### config.mk
export PLATFORM = ihp-sg13g2
export DESIGN_NAME = parser_head_gen
export DESIGN_NICKNAME = d
export VERILOG_FILES = /design/src/rtl/parser_head_gen.sv
export SDC_FILE = /design/constraint.sdc
export NUM_CORES = 2
export LEC_CHECK = 0
export ABC_AREA = 1
export BUFFER_PORTS_ARGS = -buffer_cell sg13g2_buf_2
export CAP_MARGIN = 15
export CORE_AREA = 20 20 539 542
export DETAILED_ROUTE_END_ITERATION = 10
export DIE_AREA = 0 0 559 562
export HOLD_SLACK_MARGIN = 0.15
export SKIP_LAST_GASP = 1
export SYNTH_ARGS = -nofsm -noshare
export SYNTH_HDL_FRONTEND = slang
export SYNTH_SLANG_ARGS = --single-unit
export TNS_END_PERCENT = 5
### constraint.sdc
create_clock -name i_clk -period 3.2 [get_ports i_clk]
set_input_delay 0.64 -clock i_clk [delete_from_list [all_inputs] [get_ports i_clk]]
set_output_delay 0.64 -clock i_clk [all_outputs]
set_load 0.05 [all_outputs]
### src/rtl/parser_head_gen.sv
// parser_head_gen: packs the first HEAD_SLICE_MAX x 64 bytes of each ingress packet into
// tagged head slices plus one meta slice per packet. Optional macro: PARSER_HEAD_GEN_RUNT_DROP_EN.
package parser_pkg;
  localparam int TAG_VALID_BIT    = 0;
  localparam int TAG_SHIFT_BIT    = 1;
  localparam int TAG_TAIL_BIT     = 2;
  localparam int TAG_START_BIT    = 3;
  localparam int TAG_OFFSET_LSB   = 4;
  localparam int TAG_OFFSET_WIDTH = 6;
  localparam int TAG_WIDTH        = TAG_OFFSET_LSB + TAG_OFFSET_WIDTH;
endpackage

module parser_head_gen #(
  parameter int HEAD_WIDTH     = 512,
  parameter int META_WIDTH     = 512,
  parameter int TAG_WIDTH      = parser_pkg::TAG_WIDTH,
  parameter int BEAT_WIDTH     = 128,
  parameter int HEAD_SLICE_MAX = 2,
  parameter int PORT_WIDTH     = 4
) (
  input  logic                            i_clk,
  input  logic                            i_rst_n,
  input  logic [BEAT_WIDTH-1:0]           i_data,
  input  logic [BEAT_WIDTH/8-1:0]         i_keep,
  input  logic                            i_valid,
  input  logic                            i_last,
  input  logic [PORT_WIDTH-1:0]           i_port,
  output logic                            o_ready,
  output logic [HEAD_WIDTH+TAG_WIDTH-1:0] o_head,
  output logic [META_WIDTH+TAG_WIDTH-1:0] o_meta
);

  localparam int KEEP_W  = BEAT_WIDTH / 8;
  localparam int BEATS   = HEAD_WIDTH / BEAT_WIDTH;
  localparam int BIDX_W  = (BEATS > 1) ? $clog2(BEATS) : 1;
  localparam int SLICE_W = (HEAD_SLICE_MAX > 1) ? $clog2(HEAD_SLICE_MAX) : 1;
  localparam int OFF_W   = parser_pkg::TAG_OFFSET_WIDTH;

  typedef enum logic [1:0] {S_IDLE = 2'd0, S_HEAD = 2'd1, S_DRAIN = 2'd2} state_t;

  state_t                  r_state;
  state_t                  w_state_next;
  logic [BIDX_W-1:0]       r_beat_idx;
  logic [SLICE_W-1:0]      r_slice_idx;
  logic [6:0]              r_count;
  logic [HEAD_WIDTH-1:0]   r_acc;
  logic [PORT_WIDTH-1:0]   r_port;
  logic [15:0]             r_seq;
  logic                    r_ready;
  logic [HEAD_WIDTH+TAG_WIDTH-1:0] r_head;
  logic [META_WIDTH+TAG_WIDTH-1:0] r_meta;

  logic                    w_accept;
  logic                    w_packing;
  logic                    w_slice_done;
  logic                    w_last_slice;
  logic                    w_runt_drop;
  logic                    w_emit_head;
  logic                    w_emit_meta;
  logic [BEAT_WIDTH-1:0]   w_beat_masked;
  logic [HEAD_WIDTH-1:0]   w_acc_next;
  logic [6:0]              w_count_next;
  logic [PORT_WIDTH-1:0]   w_port_cur;
  logic [TAG_WIDTH-1:0]    w_head_tag;
  logic [TAG_WIDTH-1:0]    w_meta_tag;
  logic [META_WIDTH-1:0]   w_meta_data;

  function automatic logic [6:0] popcount(input logic [KEEP_W-1:0] v);
    logic [6:0] c;
    c = 7'd0;
    for (int k = 0; k < KEEP_W; k++) begin
      c = c + {6'd0, v[k]};
    end
    return c;
  endfunction

  assign w_accept     = i_valid & r_ready;
  assign w_packing    = w_accept & ((r_state == S_IDLE) | (r_state == S_HEAD));
  assign w_slice_done = w_packing & ((r_beat_idx == BIDX_W'(BEATS - 1)) | i_last);
  assign w_last_slice = (r_slice_idx == SLICE_W'(HEAD_SLICE_MAX - 1));
  assign w_count_next = r_count + popcount(i_keep);
  assign w_port_cur   = (r_state == S_IDLE) ? i_port : r_port;

`ifdef PARSER_HEAD_GEN_RUNT_DROP_EN
  // A packet that ends inside slice 0 below the minimum frame size never reaches the parser.
  assign w_runt_drop = w_packing & i_last & (r_slice_idx == SLICE_W'(0)) & (w_count_next < 7'd60);
`else
  assign w_runt_drop = 1'b0;
`endif

  // Byte enables are MSB-first: i_keep[KEEP_W-1] qualifies wire byte 0.
  always_comb begin
    w_beat_masked = '0;
    for (int j = 0; j < KEEP_W; j++) begin
      if (i_keep[KEEP_W-1-j]) begin
        w_beat_masked[BEAT_WIDTH-1-8*j -: 8] = i_data[BEAT_WIDTH-1-8*j -: 8];
      end else begin
        w_beat_masked[BEAT_WIDTH-1-8*j -: 8] = 8'd0;
      end
    end
  end

  always_comb begin
    w_acc_next = r_acc;
    for (int k = 0; k < BEATS; k++) begin
      if (r_beat_idx == BIDX_W'(k)) begin
        w_acc_next[HEAD_WIDTH-1-BEAT_WIDTH*k -: BEAT_WIDTH] = w_beat_masked;
      end else begin
        w_acc_next[HEAD_WIDTH-1-BEAT_WIDTH*k -: BEAT_WIDTH] = r_acc[HEAD_WIDTH-1-BEAT_WIDTH*k -: BEAT_WIDTH];
      end
    end
  end

  always_ff @(posedge i_clk or negedge i_rst_n) begin
    if (!i_rst_n) begin
      r_state <= S_IDLE;
    end else begin
      r_state <= w_state_next;
    end
  end

  always_comb begin
    w_state_next = r_state;
    case (r_state)
      S_IDLE, S_HEAD: begin
        if (!w_accept) begin
          w_state_next = r_state;
        end else if (i_last) begin
          w_state_next = S_IDLE;
        end else if (w_slice_done && w_last_slice) begin
          w_state_next = S_DRAIN;
        end else begin
          w_state_next = S_HEAD;
        end
      end
      S_DRAIN: begin
        if (w_accept && i_last) begin
          w_state_next = S_IDLE;
        end else begin
          w_state_next = S_DRAIN;
        end
      end
      default: w_state_next = S_IDLE;
    endcase
  end

  always_comb begin
    w_emit_head = w_slice_done & ~w_runt_drop;
    w_emit_meta = w_emit_head & (r_slice_idx == SLICE_W'(0));
    w_head_tag  = '0;
    w_head_tag[parser_pkg::TAG_VALID_BIT] = 1'b1;
    w_head_tag[parser_pkg::TAG_SHIFT_BIT] = 1'b0;
    w_head_tag[parser_pkg::TAG_TAIL_BIT]  = i_last | w_last_slice;
    w_head_tag[parser_pkg::TAG_START_BIT] = (r_slice_idx == SLICE_W'(0));
    w_head_tag[parser_pkg::TAG_OFFSET_LSB +: OFF_W] = w_count_next[OFF_W-1:0] - OFF_W'(1);
    w_meta_tag  = '0;
    w_meta_tag[parser_pkg::TAG_VALID_BIT] = 1'b1;
    w_meta_tag[parser_pkg::TAG_TAIL_BIT]  = 1'b1;
    w_meta_tag[parser_pkg::TAG_START_BIT] = 1'b1;
    w_meta_tag[parser_pkg::TAG_OFFSET_LSB +: OFF_W] = '1;
    w_meta_data = '0;
    w_meta_data[META_WIDTH-1 -: 16]          = r_seq;
    w_meta_data[META_WIDTH-17 -: PORT_WIDTH] = w_port_cur;
  end

  // The accumulator clears on every completed slice so the next slice starts zero-filled.
  always_ff @(posedge i_clk or negedge i_rst_n) begin
    if (!i_rst_n) begin
      r_acc       <= '0;
      r_beat_idx  <= '0;
      r_slice_idx <= '0;
      r_count     <= 7'd0;
      r_port      <= '0;
      r_seq       <= 16'd0;
      r_ready     <= 1'b0;
      r_head      <= '0;
      r_meta      <= '0;
    end else begin
      r_ready <= 1'b1;
      if (w_slice_done) begin
        r_acc       <= '0;
        r_beat_idx  <= '0;
        r_count     <= 7'd0;
        r_slice_idx <= (i_last || w_last_slice) ? SLICE_W'(0) : r_slice_idx + SLICE_W'(1);
      end else if (w_packing) begin
        r_acc       <= w_acc_next;
        r_beat_idx  <= r_beat_idx + BIDX_W'(1);
        r_count     <= w_count_next;
      end else begin
        r_acc       <= r_acc;
      end
      if (w_accept && (r_state == S_IDLE)) begin
        r_port <= i_port;
      end else begin
        r_port <= r_port;
      end
      if (w_emit_meta) begin
        r_seq <= r_seq + 16'd1;
      end else begin
        r_seq <= r_seq;
      end
      r_head <= w_emit_head ? {w_head_tag, w_acc_next} : '0;
      r_meta <= w_emit_meta ? {w_meta_tag, w_meta_data} : '0;
    end
  end

  assign o_ready = r_ready;
  assign o_head  = r_head;
  assign o_meta  = r_meta;

endmodule

# Word level (Yosys, flattened, before mapping)
# Cells that the tools add are included.
[word_totals]
ff_bits = 1589
input_bits = 152
out_inout_bits = 1045
[classes]
n_addsub = 20
n_eq_ne = 6
muxes = 35
n_bitwise = 8
n_reduce_logical = 8
[op_table]
columns = ["op", "count"]
rows = [
  ["$mux W522", 2],
  ["$mux W512", 2],
  ["$mux W128", 4],
  ["$mux W8", 16],
  ["$add A7 B1 Y7", 9],
  ["$add A16 B1 Y16 const B", 1],
  ["$mux W7", 2],
  ["$mux W2", 6],
  ["$add A6 B1 Y7", 1],
  ["$add A7 B7 Y7", 1],
  ["$add A5 B1 Y6", 1],
  ["$eq A2 B2 Y1 const B", 3],
  ["$sub A6 B1 Y6 const B", 1],
  ["$add A4 B1 Y5", 1],
  ["$add A3 B1 Y4", 1],
  ["$and A1 B1 Y1", 4],
  ["$eq A2 B1 Y1 const B", 2],
  ["$logic_not A2 Y1", 2],
  ["$mux W4", 1],
  ["$pmux W2 S2", 1],
  ["$add A2 B1 Y3", 1],
  ["$logic_and A1 B1 Y1", 3],
  ["$or A1 B1 Y1", 3],
  ["$add A1 B1 Y2", 1],
  ["8 further kinds", 8],
]

# Logic depth before layout (Yosys ltp)
[logic_depth]
word_depth = 18
depth_mapped = 30

# Least setup slack after synthesis
# No wires, ideal clock.
[synth_path]
path_type = "input to register"
start = "in i_keep[11]"
end = "reg r_head[521], in the netlist o_head[521]"
setup_ns = 0.125
t_arrival_ns = 2.434
required_time_ns = 3.075
path_slack_ns = 0.641
cell_stages = 17
n_path_buf = 1
path_cell_list = "buf_16 xnor2_1 xnor2_1 xnor2_1 xnor2_1 a21oi_2 xnor2_1 xnor2_1 xnor2_1 o21ai_1 nand2_2 nand2_2 xnor2_1 nand2_2 nand2b_2 nand2b_1 a21oi_2"
[synth_between]
elab_chain_len = 8
[synth_rtl]
columns = ["item", "line_no", "rtl"]
rows = [
  ["start, declared", "24", "input logic [BEAT_WIDTH/8-1:0] i_keep,"],
  ["$add A7 B1 Y7 (5 in a row)", "72", "c = c + {6'd0, v[k]};"],
  ["$add A7 B7 Y7", "81", "assign w_count_next = r_count + popcount(i_keep);"],
  ["$sub A6 B1 Y6", "155", "w_head_tag[parser_pkg::TAG_OFFSET_LSB +: OFF_W] = w_count_next[OFF_W-1:0] - OFF_W'(1);"],
  ["$mux W522", "202", "r_head <= w_emit_head ? {w_head_tag, w_acc_next} : '0;"],
  ["end signal, assigned", "202", ""],
  ["end, declared", "50", "logic [HEAD_WIDTH+TAG_WIDTH-1:0] r_head;"],
]
# No other way between the ends.
# A chain may end at the register's enable or synchronous reset.

# Worst setup path in the final report
# Ends and elaborated chain as after synthesis.

==> summary.md <==
| Metric | Value |
|---|---|
| Area Growth Syn to Fin | `21.2%` |
| Post-CTS Repair Setup Buffers | `0` |
| R2r setup slk | `0.89 ns` |
| Tapcells | `0` |
| First drt pass iteration count | `5` |
| Detail Route Antenna Nets | `0` |
| Ys Warns | `1` |
| Clock Pin Slew Worst Setup and Hold Paths | `around 0.02 ns` |
| Pins over their fanout limit | `1` |
| Achievable Freq | `approximately 400 MHz` |
| Vias | `35600` |
| Period minus WS final | `2.55 ns` |
| CTS tree | `built` |
| Post-DP HPWL | `between 150000 and 200000 microns` |
| Mapped cell area | `83100 sq um` |
| Post-CTS Resized | `0` |
| Hold/Removal Path Class | `reg -> reg` |
| Max-slew headroom | `between 70 and 80%` |
| Final #Nets | `~6300` |
| Max cap viols | `0` |
| H-tree levels | `5` |
| Hold_ws | `approximately 0.27 ns` |
| Vias in the first global route | `roughly 38000` |
| Leakage dissipation | `around 11 uW` |
| Yosys cell types | `26` |
| Worst Tran Pin Value | `0.710 ns` |
| Antenna diode count | `0` |
| Post-Synthesis Cells | `~4900` |
| Fillers | `16400` |
| Commonest non-fill, non-tap cell in the layout | `dfrbpq_1` |
| PD cells | `just over 400 nW/um^2` |
| GRT Overall Usage | `under 10%` |
| # rows | `between 100 and 150` |
| Final hold vios | `0` |
| CP Max Fanout | `3` |
| Die W | `559 microns` |
| Root Driver | `buf_16` |
| Top_reg_cell synth | `dfrbpq_1` |
| Pre-CTS WS | `0.210 ns` |
| Sequential share of the synthesized area | `roughly 64%` |
| Max IR drop VDD | `a little over 0.02 V` |
| Die Ht | `~560 microns` |
| Fraction of layout cells with a size suffix above 1 | `between 10% and 20%` |
| Final WL | `about 210000 microns` |
| Wirelength per Cell | `around 35 microns` |
| Crit start category | `primary input` |
| RSZ-0062 raised after global routing | `false` |
| Seq cells post-synth | `between 1000 and 1500` |
| Hold_buf cts | `0` |
| Clk Latency, worst-skew pair | `0.43 ns` |
| First-pass GRT wire length | `between 300000 and 400000 microns` |
| Worst-case clock buffer depth | `4` |
| Run status | `complete, but fails checks` |
| Setup TNS | `0 ns` |
| Initial DRC count | `1816` |
| DRC | `0` |
| Core area | `around 270000 sq um` |
| Crit Path Class | `in -> reg` |
| Period utilisation layout | `roughly four fifths` |
| Buffers on Ports | `between 700 and 800` |
| # IOs | `approximately 1200` |
| Vias per inst | `5.83` |
| Arrival time worst endpoint | `about 2.8 ns` |
| CP required | `roughly 3.5 ns` |
| Setup WS post-layout | `approximately 0.65 ns` |
| CTS buffer count | `between 150 and 200` |
| Failing checks | `fanout limit` |
| Routability cong. | `around 0.65` |
| Largest net degree at the start of global routing | `17` |
| Worst Clk Skew | `0.0415 ns` |
| Clk sinks | `1085` |
| Die area | `around 310000 sq um` |
| Final-report max-slew violation count | `0` |
| Mean Syn Cell Area | `between 15 and 20 sq um` |
| Grt ovf | `0` |
| Commonest non-fill, non-tap cells in the layout | `dfrbpq_1 (1085), nor2_1 (937), nand2_1 (813), buf_2 (731), o21ai_1 (658)` |
| Starting Density | `between 30% and 40%` |
| CP Capture Type | `flop` |
| Initial antenna violation count | `5` |
| Final setup viols | `0` |
| Final core utilization | `37.5%` |
-- path summary, 6_finish.rpt --
| path | from | endpoint | cells past startpoint |
|---|---|---|---|
| worst max-delay path | i_keep[11] | o_head[521] | 16 |
| worst min-delay path | r_seq[15] | r_seq[15] | 1 |
| max in group asynchronous | i_rst_n | o_head[67] | 5 |
| worst min register to register | r_seq[15] | r_seq[15] | 1 |
| min in group asynchronous | i_rst_n | o_head[223] | 2 |
| worst max register to register | o_ready | r_acc[335] | 12 |
-- power breakdown --
group          internal, uW  switching [uW]
Sequential            20800             550
Clock                  8800            4230
Combinational          1790            5310
Total                 31400           10100
-- cell families after synthesis --
logic type / Yosys count / share of synthesized area, %
simple gates: 1810 / 16.0
other cells: 2 / 0.0175
compound gates: 1065 / 11.7
xor+xnor: 37 / 0.646
flops: 1085 / 64.0
buf+inv: 875 / 7.72
-- metrics by stage --
step | area (sq um) | power (uW) | instances
after floorplan | 86700 | 26000 | 5367
after global placement | 92000 | 28400 | 5912
after detailed placement | 92000 | 28500 | 5912
after CTS | 101000 | 41500 | 6106
after global routing | 101000 | 42900 | 6106
final | 101000 | 41500 | 6106
-- layout make-up --
type	instances	area (sq um)	share of cell area (%)
Clock buffer	194	8780	8.71
Timing Repair Buffer	1367	11400	11.3
Tie cell	495	3590	3.57
Inverter	53	288	0.286
Multi-Input combinational cell	2912	23500	23.3
Sequential cell	1085	53200	52.8
-- cell usage after synthesis (5+ instances only) --
library cell	number	area, sq um
a21oi_1	403	3660
buf_1	807	5860
buf_2	9	81.6
dfrbpq_1	1085	53200
inv_1	53	288
nand2_1	813	5900
nand2_2	12	131
nand2b_1	6	54.4
nand3_1	21	191
nor2_1	937	6800
nor2b_1	5	45.4
nor3_1	8	72.6
o21ai_1	658	5970
xnor2_1	31	450
xor2_1	6	87.1
-- layer usage --
layer / global-route usage, % / wire length, microns / vias up
Metal2: 18.0 / 99300 / 17000
Metal3: 15.7 / 110000 / 482
Metal4: 0.0403 / 3320 / 10
Metal1: - / - / 18100
Metal5: 0 / 100 / -
-- critical path, stage by stage --
cell and delay, ns:
buf_2 0.07, xnor2_1 0.19, xnor2_1 0.23, xnor2_1 0.18
xnor2_1 0.19, a21oi_2 0.11, xnor2_1 0.14, xnor2_1 0.13
xnor2_1 0.14, o21ai_1 0.18, xor2_1 0.18, nor2_2 0.10
nand2_2 0.08, nand2b_2 0.13, nand2b_1 0.11, a21oi_2 0.06
-- registers in the layout, summed over array words and instances, names as in the netlist --
name	flops
r_state	2
r_count	6
r_slice_idx	1
o_meta	21
r_acc	512
o_head	520
r_beat_idx	2
r_port	4
r_seq	16
o_ready	1
Note: power is estimated with default switching activity, not from simulation.
